--- config.mk ---
export PLATFORM = asap7
export DESIGN_NAME = frame_buffer_arbiter
export DESIGN_NICKNAME = d
export VERILOG_FILES = /design/src/rtl/fb_pkg.sv /design/src/rtl/fb_write_fifo.sv /design/src/rtl/frame_buffer_arbiter.sv
export SDC_FILE = /design/constraint.sdc
export NUM_CORES = 1
export LEC_CHECK = 0
export ABC_AREA = 1
export BUFFER_PORTS_ARGS = -buffer_cell BUFx2_ASAP7_75t_R
export CORE_MARGIN = 1
export CORE_UTILIZATION = 62
export CORNER = BC
export CTS_BUF_LIST = BUFx4_ASAP7_75t_R
export DETAILED_ROUTE_END_ITERATION = 12
export PLACE_DENSITY = 0.9
export SLEW_MARGIN = 20
export SYNTH_ARGS = -nofsm -noshare
export SYNTH_HDL_FRONTEND = slang
export SYNTH_HIERARCHICAL = 1
export SYNTH_MINIMUM_KEEP_SIZE = 0
export SYNTH_SLANG_ARGS = --single-unit
--- constraint.sdc ---
# times in ps, capacitances in fF
create_clock -name Clock -period 480 [get_ports Clock]
set_input_delay 48 -clock Clock [delete_from_list [all_inputs] [get_ports Clock]]
set_output_delay 48 -clock Clock [all_outputs]
set_load 5 [all_outputs]
--- src/rtl/fb_pkg.sv ---
// fb_pkg: shared frame-buffer geometry, pixel/request types and address mapping
package fb_pkg;
    localparam int H_DISPLAY = 800;
    localparam int V_DISPLAY = 600;
    localparam int DATA_W    = 8;
    localparam int ADDR_W    = 19;

    typedef logic [DATA_W-1:0] pixel_t;

    typedef struct packed {
        logic [ADDR_W-1:0] addr;
        pixel_t            data;
    } wr_req_t;

    // y*h + x built from shifted copies of y, one per set bit of the constant h
    function automatic logic [ADDR_W-1:0] fb_addr(input logic [10:0] x, input logic [9:0] y, input int h);
        logic [ADDR_W-1:0] acc;
        acc = ADDR_W'(x);
        for (int i = 0; i < 12; i++)
            if (h[i]) acc = acc + (ADDR_W'(y) << i);
        return acc;
    endfunction
endpackage

--- src/rtl/fb_write_fifo.sv ---
// fb_write_fifo: small power-of-two queue holding pending frame-buffer writes
module fb_write_fifo
    import fb_pkg::*;
#(
    parameter int  DEPTH = 4,
    parameter type T     = wr_req_t
) (
    input  logic Clock,
    input  logic Reset_n,
    input  logic push_i,
    input  logic pop_i,
    input  T     data_i,
    output T     data_o,
    output logic full_o,
    output logic empty_o
);
    localparam int PW = $clog2(DEPTH);

    T               mem_q [DEPTH];
    logic [PW-1:0]  wptr_q, rptr_q;
    logic [PW:0]    cnt_q, cnt_d;
    logic           do_push, do_pop;

    assign full_o  = cnt_q == (PW+1)'(DEPTH);
    assign empty_o = cnt_q == '0;
    assign do_push = push_i & ~full_o;
    assign do_pop  = pop_i & ~empty_o;
    assign data_o  = mem_q[rptr_q];

    // occupancy is unchanged when a push and a pop land together
    always_comb begin
        cnt_d = cnt_q + (PW+1)'(do_push) - (PW+1)'(do_pop);
    end

    // pointers wrap naturally because DEPTH is a power of two
    always_ff @(posedge Clock or negedge Reset_n) begin
        if (!Reset_n) begin
            wptr_q <= '0;
            rptr_q <= '0;
            cnt_q  <= '0;
        end else begin
            wptr_q <= wptr_q + PW'(do_push);
            rptr_q <= rptr_q + PW'(do_pop);
            cnt_q  <= cnt_d;
        end
    end

    // entry storage needs no reset; only occupied slots are ever read out
    always_ff @(posedge Clock) begin
        if (do_push) mem_q[wptr_q] <= data_i;
    end
endmodule

--- src/rtl/frame_buffer_arbiter.sv ---
// frame_buffer_arbiter: shares one single-port RAM between display reads and queued draw writes
module frame_buffer_arbiter
    import fb_pkg::*;
#(
    parameter int H_DISPLAY  = fb_pkg::H_DISPLAY,
    parameter int V_DISPLAY  = fb_pkg::V_DISPLAY,
    parameter int DATA_W     = fb_pkg::DATA_W,
    parameter int ADDR_W     = fb_pkg::ADDR_W,
    parameter int FIFO_DEPTH = 4
) (
    input  logic              Clock,
    input  logic              Reset_n,
    input  logic              blank_n,
    input  logic [10:0]       nextX,
    input  logic [9:0]        nextY,
    input  logic              wr_valid,
    output logic              wr_ready,
    input  logic [10:0]       wr_x,
    input  logic [9:0]        wr_y,
    input  logic [DATA_W-1:0] wr_data,
    output logic              wr_err,
    output logic [ADDR_W-1:0] mem_addr,
    output logic              mem_we,
    output logic [DATA_W-1:0] mem_wdata,
    input  logic [DATA_W-1:0] mem_rdata,
    output logic [DATA_W-1:0] pix_data,
    output logic              pix_valid
);
    logic [ADDR_W-1:0] addr_q, addr_d;
    logic [DATA_W-1:0] pix_q, pix_d;
    logic              ready_q, err_q, err_d, v1_q, pix_valid_q;
    logic              full, empty, accept, in_range, push, pop;
    wr_req_t           head, entry;

    assign in_range = (wr_x < 11'(H_DISPLAY)) && (wr_y < 10'(V_DISPLAY));
    assign wr_ready = ready_q & ~full;
    assign accept   = wr_valid & wr_ready;
    assign push     = accept & in_range;
    assign pop      = ~blank_n & ~empty;
    assign entry    = '{addr: fb_addr(wr_x, wr_y, H_DISPLAY), data: wr_data};

    fb_write_fifo #(
        .DEPTH (FIFO_DEPTH),
        .T     (wr_req_t)
    ) u_fifo (
        .Clock   (Clock),
        .Reset_n (Reset_n),
        .push_i  (push),
        .pop_i   (pop),
        .data_i  (entry),
        .data_o  (head),
        .full_o  (full),
        .empty_o (empty)
    );

    // display read always wins; blanking drains one write; otherwise the address holds
    always_comb begin
        addr_d = blank_n ? fb_addr(nextX, nextY, H_DISPLAY) : pop ? head.addr : addr_q;
        err_d  = accept & ~in_range;
        pix_d  = v1_q ? mem_rdata : '0;
    end

    // RAM port is forced idle while reset is asserted so no write can slip out
    assign mem_addr  = Reset_n ? addr_d : '0;
    assign mem_we    = Reset_n & pop;
    assign mem_wdata = (Reset_n & pop) ? head.data : '0;
    assign wr_err    = err_q;
    assign pix_data  = pix_q;
    assign pix_valid = pix_valid_q;

    // two-stage display pipeline (RAM latency + output register) and write-side status
    always_ff @(posedge Clock or negedge Reset_n) begin
        if (!Reset_n) begin
            addr_q      <= '0;
            ready_q     <= 1'b0;
            err_q       <= 1'b0;
            v1_q        <= 1'b0;
            pix_valid_q <= 1'b0;
            pix_q       <= '0;
        end else begin
            addr_q      <= addr_d;
            ready_q     <= 1'b1;
            err_q       <= err_d;
            v1_q        <= blank_n;
            pix_valid_q <= v1_q;
            pix_q       <= pix_d;
        end
    end
endmodule

======== Yosys cells after proc, flatten, opt, wreduce, memory -nomap -nowiden ========
Memories as Yosys holds them, arrays and structs flattened.
Cells that the tools add are included.
storage, ports and cells
  register bits ........................... 38
  memory bits (writable) .................. 108
  input port bits ......................... 62
  output and inout port bits .............. 39
  logic and storage cells ................. 44
  memories ................................ 1
memory list
  name          words  width  rd ports  clocked after memory_dff  write ports  line                 text
  u_fifo.mem_q  4      27     1         0                         1            fb_write_fifo.sv:19  T mem_q [DEPTH];
cells by class
  add/sub/neg operators ................... 10
  order comparisons ....................... 2
  equal/unequal tests ..................... 1
  multiplexer cells ....................... 7
  bitwise logic cells ..................... 12
  reductions and logical operators ........ 2
operators with widths
  operator                                                                number
  19-bit two-way mux                                                      3
  16-bit by 18-bit adder with 19-bit output                               2
  19-bit adder                                                            2
  11-bit by 15-bit adder with 16-bit output                               2
  8-bit two-way mux                                                       2
  11-bit by 10-bit < comparator with 1-bit output, second input constant  1
  10-bit < comparator, second input constant                              1
  1-bit bitwise AND                                                       8
  2-bit by 1-bit adder with 2-bit output                                  2
  1-bit inverter                                                          4
  3-bit by 1-bit adder with 3-bit output                                  1
  3-bit == test, second input constant                                    1
  3-bit logical NOT                                                       1
  3-bit by 1-bit subtractor with 3-bit output                             1
  1-bit two-way mux                                                       2
  1-bit logical AND                                                       1

======== Depth between registers and ports, before layout ========
Gate-level depths: netlist (run 1).
  depth in word-level cells ............... 8
  mapped depth ............................ 17
  gate-level depth less buffers ........... 16

======== Modules after synthesis ========
Netlist (run 1), hierarchy kept.
modules (own cells, without submodules)
  module                times used  cells an instance  area each (µm²)  sequential area each (µm²)
  fb_write_fifo         1           799                103.197          34.146
  frame_buffer_arbiter  1           453                54.121           11.751

======== Worst setup path after synthesis (run 1) ========
No wires, ideal clock.
  path type ............................... input to output
  start ................................... in nextY[6]
  end ..................................... out mem_addr[16]
  arrival time ............................ 356.1 ps
  data required time ...................... 432.0 ps
  path slack .............................. 75.9 ps
  stages on the path ...................... 12
  path buffers ............................ 1
  cells stage by stage .................... BUFx6f > INVx2 > FAx1 > NAND2x1 > FAx1 > NAND2x1 > OAI21x1 > NAND2x1 > NAND2x1 > XOR2x2 > NAND2x1 > AOI21x1
between the ends
  longest elaborated chain between the ends .. 5
RTL lines
  what                                       line                        text
  start, declared                            frame_buffer_arbiter.sv:15  input logic [9:0] nextY,
  11-bit by 15-bit adder with 16-bit output  fb_pkg.sv:20                if (h[i]) acc = acc + (ADDR_W'(y) << i);
  16-bit by 18-bit adder with 19-bit output  fb_pkg.sv:20
  19-bit adder *                             fb_pkg.sv:20
  19-bit two-way mux *                       frame_buffer_arbiter.sv:58  addr_d = blank_n ? fb_addr(nextX, nextY, H_DISPLAY) : pop ? head.addr : addr_q;
  19-bit two-way mux *                       frame_buffer_arbiter.sv:64  assign mem_addr = Reset_n ? addr_d : '0;
  end, declared                              frame_buffer_arbiter.sv:22  output logic [ADDR_W-1:0] mem_addr,
Every way passes the cells marked *; elsewhere a longest branch is shown, timed or not.

======== Worst setup path in the final report (run 1) ========
  start ................................... reg u_fifo.cnt_q[1]
  end ..................................... out mem_addr[13]
between the ends
  longest elaborated chain between the ends .. 6
RTL lines
  what                              line                        text
  start, declared                   fb_write_fifo.sv:21         logic [PW:0] cnt_q, cnt_d;
  start signal, assigned            fb_write_fifo.sv:44         cnt_q <= cnt_d;
  3-bit logical NOT                 fb_write_fifo.sv:25         assign empty_o = cnt_q == '0;
  via empty                         frame_buffer_arbiter.sv:32  logic full, empty, accept, in_range, push, pop;
  1-bit inverter                    frame_buffer_arbiter.sv:39  assign pop = ~blank_n & ~empty;
  1-bit bitwise AND                 frame_buffer_arbiter.sv:39
  19-bit two-way mux (2 in series)  frame_buffer_arbiter.sv:58
  via addr_d[13]                    frame_buffer_arbiter.sv:29  logic [ADDR_W-1:0] addr_q, addr_d;
  19-bit two-way mux                frame_buffer_arbiter.sv:64
The timed path passes the listed nets, and every way through them passes these cells.

==> out/metrics.cfg, run 1 <==
[status]
outcome = finished, final reports clean

[timing]
rsz0062_at_grt = false
drv_slew = 0
finalSetupViolCount = 0
slew_headroom_pct = 36.5
fin_crit_sh_pct = 91.8
fin_crit_ps = 441
whs_ps = 6.09
max_freq_mhz = 2270
worst_slew_pin_slew_ps = 203
hold_violations = 0
setup_tns_ps = 0
fin_skew_ps = 5.32

[setup_path]
critPathArrivalTime_ps = 393
cp_slowest_cell = INVx1
r2r_slack_ps = 125
critical-path-top-cell-by-count = NOR2x1
cpPeakStageDelay_ps = 98
end_kind = output pin
critPathMaxFanout = 22
cp-start-kind = flip-flop
critPathTopFamily = buffers and inverters
required_ps = 432
path_buf_inv = 2
path_class = flip-flop to output pin
cp_cell_sequence = NAND2x2 -> NOR2x1 -> INVx1 -> NOR2x1 -> AO21x1 -> AO22x1 -> AND2x2 -> BUFx2

[routing]
ant_nets = 0
vias = 10013
drc = 0
viasPerCell = 6.84
drtIter0Drc = 234
wirelength_mm = 2.62
dr.pass1.iters = 4
wire_per_inst_um = 1.79

[clock_tree]
cts_max_level = 4
cts_buffer_depth = 2
cts_tree = built
root_buffer = BUFx4
cts.reportedPaths.clkPinSlew_ps = 19
insertion_delay_ps = 56
postCtsHoldBufs = 6
cts_buffers = 17
cts_sinks = 146
cts_setup_buffers = 0
cts_resized = 0

[yosys]
synthArstFlopShare_pct = 26.0
syn-cell-area_um2 = 157
synthTopCellsByArea = DFFHQNx1, NAND3x1, OAI21x1
synth_ff_type = DFFHQNx1
synth-seq-area-share_pct = 29.2
synthCells = 1252
synth_top_area_share_pct = 20.0
avgSynthCellArea_um2 = 0.126
yosys_warnings = 33
synth_top_area_cell = DFFHQNx1
synth-seq-cells = 146
synth_cell_types = 37

[finish]
fillers = 1164
mostFrequentLayoutCell = INVx1
area_growth_pct = 5.35
nets = 1420
layout_common_cells = INVx1, NAND2x1, AO21x1
drive_above_1_share_pct = 22.9
diodes = 0

[floorplanning]
start_util_pct = 63.3
dieHeight_um = 17.9
coreArea_um2 = 249
dieArea_um2 = 321
die_x_um = 17.9
top_level_ports = 101
rows = 58

[global_routing]
grt_overflow = 0
grt_max_degree = 73
grt_usage_pct = 10.1
grt_pass1_vias = 9616
grt_first_pass_wirelength_mm = 4.34

[pwr]
powerDensity_nw_per_um2 = 16300
ir_worst_vdd_mv = 7.56
p_leak_nw = 97.4

[flow_run]
cap_violations = 0

[place]
portBuffers = 100
post-dp-hpwl_mm = 1.87
gp_congestion = 0.536

[min_path]
min_path_type = input port to flip-flop

registers in the layout, indices dropped and copies added, names as in the netlist:
| register | flops |
|---|---|
| addr_q | 19 |
| pix_data | 8 |
| pix_valid | 1 |
| ready_q | 1 |
| u_fifo/cnt_q | 3 |
| u_fifo/mem_q | 108 |
| u_fifo/rptr_q | 2 |
| u_fifo/wptr_q | 2 |
| v1_q | 1 |
| wr_err | 1 |
through the flow:
stage                     util (%)  instances  setup slack (ps)  instance area (um2)  total power [mW]
after floorplan                  -       1289              75.9                  159              2.33
after global placement        65.2       1421              56.0                  162              2.42
after detailed placement      65.2       1421              49.4                  162              2.44
after CTS                     66.5       1459              39.9                  165              2.71
after global routing          66.7       1463              22.6                  166              2.79
final                         66.7       1463              39.2                  166              2.70
power breakdown:
part	switching, mW	internal [mW]
clock network	0.170	0.106
logic	0.943	0.582
registers	0.112	0.791
cells by family after synthesis:
kind of cell               Yosys count  share of synthesized area, %
and+or+nand+nor                    406                          28.9
buffers and inverters              294                          11.4
adders and majority gates           26                          3.28
AOI/OAI and AO/OA                  322                          21.4
xor gates and xnor gates            56                          5.72
other                                2                        0.0556
DFF                                146                          29.2
layer usage:
metal  wire length (um)  vias up  global-route usage, %
M4                  211       78                   2.04
M7                    0        -                      0
M1                    -     4017                      -
M3                 1430      493                   22.6
M2                  907     5425                   21.8
M5                   68        0                   2.21
M6                    0        0                      0
layout make-up:
class / instances / area [um2] / share of cell area [%]
flip-flops and latches: 146 / 45.9 / 27.7
clock inverters: 13 / 0.919 / 0.554
repair buffers: 127 / 9.91 / 5.98
multi-input cells: 810 / 93.4 / 56.4
clock buffers: 19 / 1.94 / 1.17
tie cells: 39 / 1.71 / 1.03
inverters: 193 / 8.57 / 5.17
well taps: 116 / 3.38 / 2.04
worst paths after layout:
check                           cells past startpoint                       endpoint                     startpoint
min in group asynchronous                           2            addr_q[6]$_DFF_PN0_                        Reset_n
worst max register to register                      9   u_fifo/mem_q[0][3]$_DFFE_PP_      u_fifo/cnt_q[1]$_DFF_PN0_
worst min register to register                      3  u_fifo/mem_q[2][11]$_DFFE_PP_  u_fifo/mem_q[2][11]$_DFFE_PP_
max in group asynchronous                           3     u_fifo/wptr_q[1]$_DFF_PN0_                        Reset_n
worst max-delay path                                8                   mem_addr[13]      u_fifo/cnt_q[1]$_DFF_PN0_
worst min-delay path                                2            addr_q[2]$_DFF_PN0_                       nextX[2]
worst reg2reg max path: stages (launching register included):
cell,delay (ps)
DFFASRHQNx1,63
NAND3x1,44
INVx1,13
NOR2x1,13
AND3x1,40
OAI21x1,33
NOR2x2,49
BUFx3,44
NAND3x1,32
NAND2x2,13
synth_stat cells (all sizes together), types with 16 or more instances:
cell type	number
AND2	40
DFFASRHQN	38
XOR2	46
AOI21	26
NOR2	48
BUF	101
NAND3	112
AO21	142
OAI21	129
INV	193
FA	24
DFFHQN	108
NAND2	187
AND3	16
No activity file was read; power rests on OpenSTA's default activity.
==> run 2, diff against run 1 <==
--- a/constraint.sdc
+++ b/constraint.sdc
@@ -4,2 +4,2 @@
 set_output_delay 48 -clock Clock [all_outputs]
-set_load 5 [all_outputs]
+set_load 10 [all_outputs]
==> run 2 against run 1 <==
- clock skew shrank 1.2 ps
- combinational power up 3%
- count of clock-buffer cells in the layout increased by 2
- die area stayed put
- final area up 0.11%
- core utilization grew 0.070 points
- critical path type unchanged
- largest power group unchanged
==> out/metrics.cfg, run 2 (synthesized netlist as in run 1, its figures left out) <==
[floorplanning]
coreArea_um2 = 249  ; unchanged
dieArea_um2 = 321  ; unchanged
rows = 58  ; unchanged
die_x_um = 17.9  ; unchanged
start_util_pct = 63.3  ; unchanged
dieHeight_um = 17.9  ; unchanged
top_level_ports = 101  ; unchanged

[finish]
fin_area_um2 = 166  ; +0.11%
largest_register_ffs = 108  ; unchanged
fillers = 1200  ; +3.1%
drive_above_1_share_pct = 22.9  ; -0.057 points
regMostFlops = u_fifo/mem_q
area_growth_pct = 5.46
diodes = 0  ; unchanged
mostFrequentLayoutCell = INVx1
layout_common_cells = INVx1, NAND2x1, AO21x1
nets = 1419  ; -0.070%

[routing]
wirelength_mm = 2.57  ; -1.6%
ant_nets = 0  ; unchanged
vias = 9961  ; -0.52%
viasPerCell = 6.81  ; -0.45%
dr.pass1.iters = 3  ; -1
wire_per_inst_um = 1.76  ; -1.5%
drtIter0Drc = 222  ; -5.1%
drc = 0  ; unchanged

[place]
place_ws_ps = 41.9  ; -7.45 ps
portBuffers = 100  ; unchanged
post-dp-hpwl_mm = 1.85  ; -0.72%
gp_congestion = 0.542  ; +1.1%
place_area_um2 = 162  ; about the same

[timing]
fin_skew_ps = 4.14  ; -1.17 ps
max_freq_mhz = 2260  ; -0.59%
finalSetupViolCount = 0  ; unchanged
slew_headroom_pct = 24.1  ; -12 points
fin_crit_ps = 443  ; +2.60 ps
drv_slew = 0  ; unchanged
fin_crit_sh_pct = 92.4  ; +0.54 points
setup_tns_ps = 0  ; unchanged
rsz0062_at_grt = false
hold_violations = 0  ; unchanged
setup_slack_ps = 36.6  ; -2.60 ps
worst_slew_pin_slew_ps = 243  ; +39.6 ps

[clock_tree]
cts_buffers = 17  ; unchanged
cts.reportedPaths.clkPinSlew_ps = 18  ; about the same
cts_max_level = 4  ; unchanged
root_buffer = BUFx4
insertion_delay_ps = 55  ; about the same
cts_setup_buffers = 0  ; unchanged
cts_tree = built
cts_buffer_depth = 2  ; unchanged
cts_sinks = 146  ; unchanged

[global_routing]
grt_max_degree = 61  ; -16%
grt_first_pass_wirelength_mm = 4.29  ; -1.1%
grt_overflow = 0  ; unchanged
grt_pass1_vias = 9533  ; -0.86%
grt_usage_pct = 9.94  ; -0.13 points

[min_path]
min_path_type = input port to asynchronous set/reset pin

[pwr]
p_leak_nw = 97.8  ; +0.40%
powerDensity_nw_per_um2 = 16600  ; +1.9%
ir_worst_vdd_mv = 7.30  ; -3.4%

[flow_run]
cap_violations = 0  ; unchanged

[setup_path]
cp-start-kind = flip-flop
critPathMaxFanout = 22  ; unchanged
r2r_cells = 9  ; unchanged
critPathArrivalTime_ps = 395  ; +3 ps
path_class = flip-flop to output pin
required_ps = 432  ; about the same
end_kind = output pin

[status]
outcome = finished, final reports clean

-- run 2: changes by cell type in the layout (fill, tap and decap cells not counted) --
cell	before	now
BUFx3	10	8
INVx2	10	6
BUFx2	110	109
INVx4	3	2
INVx3	3	5
BUFx4	19	21
BUFx6f	7	9
INVx5	2	3
-- run 2: worst paths after layout --
path	startpoint	endpoint	slack (ps)
max reg2reg	u_fifo/cnt_q[1]$_DFF_PN0_	u_fifo/mem_q[2][26]$_DFFE_PP_	143
max	u_fifo/cnt_q[1]$_DFF_PN0_	mem_addr[14]	37
min	Reset_n	addr_q[6]$_DFF_PN0_	4
min in group Clock	nextX[1]	addr_q[1]$_DFF_PN0_	6
min reg2reg	u_fifo/mem_q[3][13]$_DFFE_PP_	u_fifo/mem_q[3][13]$_DFFE_PP_	42
max in group asynchronous	Reset_n	u_fifo/wptr_q[1]$_DFF_PN0_	410
-- run 2: stage by stage --
step	hold slack [ps]	cells	util [%]	power, mW
detailed placement	41.7	1421	65.3	2.49
global route	1.53	1462	66.7	2.85
floorplan	31.1	1289	-	2.38
finish	3.79	1462	66.7	2.76
global placement	41.4	1421	65.3	2.47
CTS	0.0468	1460	66.7	2.76
-- run 2: critical path, stage by stage, from the launching register on --
cell,delay [ps]
DFFASRHQNx1,63
NAND2x2,19
NOR2x1,49
INVx1,97
NOR2x1,19
AO21x1,19
AO22x2,20
AND2x2,15
BUFx2,25
-- run 2: report_power, final --
part | switching, mW | internal, mW
sequential | 0.113 | 0.791
clock | 0.170 | 0.116
combinational | 0.989 | 0.581
total | 1.27 | 1.49
-- run 2: per-layer routing --
| metal | up-vias | wire length (um) | track usage (%) |
|---|---|---|---|
| M1 | 4015 | - | - |
| M4 | 70 | 212 | 2.35 |
| M7 | - | 0 | 0 |
| M3 | 465 | 1390 | 22.1 |
| M5 | 0 | 65 | 2.17 |
| M6 | 0 | 0 | 0 |
| M2 | 5411 | 904 | 21.4 |
-- run 2: what timing repair did --
action                                  CTS  global route
endpoints found under the hold margin     7             2
hold buffers                              7             2
gates resized for setup                   0             0
endpoints found under the setup margin    0             0
-- run 2: area by class of cell --
cell class,instances,area (um2),area share [%]
Multi-Input combinational cell,810,93.4,56.3
Sequential cell,146,45.9,27.7
Timing Repair Buffer,126,9.96,6.00
Inverter,193,8.57,5.17
Tap cell,116,3.38,2.04
Clock buffer,21,2.14,1.29
Tie cell,39,1.71,1.03
Clock inverter,11,0.846,0.510
==> run 3, diff against run 2 <==
Settings changed: CORE_UTILIZATION 62 to 56, PLACE_DENSITY 0.9 to 0.86, SETUP_SLACK_MARGIN set to 50.0.
Clock period 480 ps to 370 ps, I/O delays scaled along.
==> run 3 against run 2 <==
- core utilization down 2.5 points
- clock skew down 0.28 ps
- critical path depth up 8
- combinational power up 42%
- power up 37%
- non-clock buffer count up 74
- clock power up 34%
- final area up 6.4%
- sequential cell count unchanged
- routed wire length up 11%
- final cell count up 5.5%
- count of clock-buffer cells in the layout down 4
- critical path type is now input port to output pin
==> out/metrics.cfg, run 3 (synthesized netlist as in run 1, its figures left out) <==
[status]
outcome = finished, final reports clean

[min_path]
worstHoldStart = wr_data[2]
min_to = u_fifo/mem_q[2][2]$_DFFE_PP_
min_path_type = input port to flip-flop
hold_depth = 3

[floorplanning]
top_level_ports = 101  ; unchanged
dieArea_um2 = 352  ; +9.5%
rows = 61  ; +5.2%
coreArea_um2 = 275  ; +11%
dieHeight_um = 18.8  ; +4.6%
die_x_um = 18.8  ; +4.6%
start_util_pct = 57.2  ; -6.0 points

[setup_path]
path_buf_inv = 5  ; +3
r2r_slack_ps = 59  ; -85 ps
critPathTopFamily = adder cells
r2r_cells = 10  ; +1
critPathArrivalTime_ps = 327  ; -68 ps
path_class = input port to output pin
startpoint = nextX[9]
required_ps = 333  ; -99 ps
cpPeakStageDelay_ps = 50  ; -46 ps
cp-start-kind = input port
r2r_start = u_fifo/cnt_q[1]$_DFF_PN0_
critPathMaxFanout = 4  ; -82%
cp_slowest_cell = FAx1
r2r-end = u_fifo/mem_q[1][18]$_DFFE_PP_
cp_cell_sequence = BUFx12f -> FAx1 -> INVx1 -> FAx1 -> INVx1 -> FAx1 -> INVx1 -> MAJx2 -> AOI21x1 -> OAI21x1 -> NAND2x1 -> NAND2x1 -> XOR2x2 -> NAND2x1 -> AOI21x1 -> BUFx6f
end_kind = output pin

[pwr]
power_mw = 3.78  ; +37%
powerDensity_nw_per_um2 = 21400  ; +29%
p_leak_nw = 107  ; +9.6%
ir_worst_vdd_mv = 12.3  ; +69%

[clock_tree]
cts_buffers = 17  ; unchanged
cts_tree = built
cts_sinks = 146  ; unchanged
cts_buffer_depth = 2  ; unchanged
cts_max_level = 4  ; unchanged
root_buffer = BUFx4
insertion_delay_ps = 57  ; +2 ps
cts.reportedPaths.clkPinSlew_ps = 20  ; about the same

[global_routing]
grt_overflow = 0  ; unchanged
grt_usage_pct = 10.1  ; +0.15 points
grt_pass1_vias = 10076  ; +5.7%
grt-busiest-layer = M3
grt_first_pass_wirelength_mm = 4.66  ; +8.6%
grt_max_degree = 63  ; +3.3%
grtUsagem2_pct = 21.7  ; +0.29 points
m4_usage_pct = 1.82  ; -0.53 points
use_m3_pct = 22.4  ; +0.23 points

[place]
gp_congestion = 0.538  ; -0.79%
post-dp-hpwl_mm = 2.02  ; +9.0%
place_ws_ps = -13.6  ; -55.5 ps
place_area_um2 = 167  ; +2.7%
portBuffers = 100  ; unchanged
dp.cells = 1457  ; +2.5%

[finish]
largest_register_ffs = 108  ; unchanged
fillers = 1250  ; +4.2%
fin_area_um2 = 177  ; +6.4%
drive_above_1_share_pct = 28.2  ; +5.4 points
stdcell_count = 1542  ; +5.5%
utilization_pct = 64.3  ; -2.5 points
nets = 1493  ; +5.2%
regMostFlops = u_fifo/mem_q
diodes = 0  ; unchanged
layout_common_cells = INVx1, NAND2x1, AO21x1
mostFrequentLayoutCell = INVx1
area_growth_pct = 12.2

[routing]
ant_nets = 0  ; unchanged
viasPerCell = 6.80  ; -0.27%
dr.pass1.iters = 4  ; +1
wirelength_mm = 2.86  ; +11%
drc = 0  ; unchanged
vias = 10478  ; +5.2%
drtIter0Drc = 174  ; -22%
wire_per_inst_um = 1.86  ; +5.4%

[timing]
finalSetupViolCount = 0  ; unchanged
fin_crit_sh_pct = 98.5
whs_ps = 3.47  ; -0.316 ps
hold_violations = 0  ; unchanged
setup_slack_ps = 5.54  ; -31.0 ps
drv_slew = 0  ; unchanged
setup_tns_ps = 0  ; unchanged
rsz0062_at_grt = true
worst_slew_pin_slew_ps = 203  ; -39.9 ps
fin_skew_ps = 3.87  ; -0.277 ps
max_freq_mhz = 2740
slew_headroom_pct = 36.6  ; +12 points
fin_crit_ps = 364

[flow_run]
cap_violations = 0  ; unchanged

[run 3: cell types whose count changed in the layout (fill, tap and decap cells not counted), sizes merged]
cell and change:
BUF +70, CKINVDC +1, INV +3
[run 3: final cells by class]
| class | count | area, um2 | area share, % |
|---|---|---|---|
| Clock buffer | 17 | 1.74 | 0.983 |
| Clock inverter | 15 | 1.55 | 0.875 |
| Inverter | 193 | 8.81 | 4.99 |
| Multi-Input combinational cell | 810 | 95.0 | 53.8 |
| Sequential cell | 146 | 45.9 | 26.0 |
| Tap cell | 122 | 3.56 | 2.01 |
| Tie cell | 39 | 1.71 | 0.966 |
| Timing Repair Buffer | 200 | 18.3 | 10.4 |
[run 3: per-layer routing]
| metal | wire length (um) | up-vias |
|---|---|---|
| M3 | 1540 | 516 |
| M6 | 2 | 0 |
| M1 | - | 4154 |
| M5 | 98 | 2 |
| M4 | 225 | 89 |
| M7 | 0 | - |
| M2 | 999 | 5717 |
[run 3: timing repair]
action                                  4_1_cts  5_1_grt
resized for setup                            57       17
endpoints found under the setup margin       19       23
cloned                                        0        2
pin swaps                                    23       20
hold buffers                                 25        4
setup buffers                                 9       13
hold endpoints to repair                     29        5
[run 3: worst max path at each step]
stage	end	slack, ps	cells past startpoint
6_report	mem_addr[16]	6	16
5_1_grt	mem_addr[16]	-8	16
4_1_cts	mem_addr[16]	-0.08	16
3_5_place_dp	mem_addr[16]	-14	16
3_3_place_gp	mem_addr[16]	-9	16
2_1_floorplan	mem_addr[15]	-13	12
[run 3: worst reg2reg max path: cells and delay by family, from the launching register on]
kind	cells	stage delay (ps)
compound gates	1	34
flops	1	52
simple gates	6	141
buf+inv	3	72
[run 3: power by group]
| part | internal [mW] | switching (mW) |
|---|---|---|
| registers | 1.03 | 0.146 |
| logic | 0.874 | 1.35 |
| clock network | 0.136 | 0.247 |
| total | 2.04 | 1.75 |
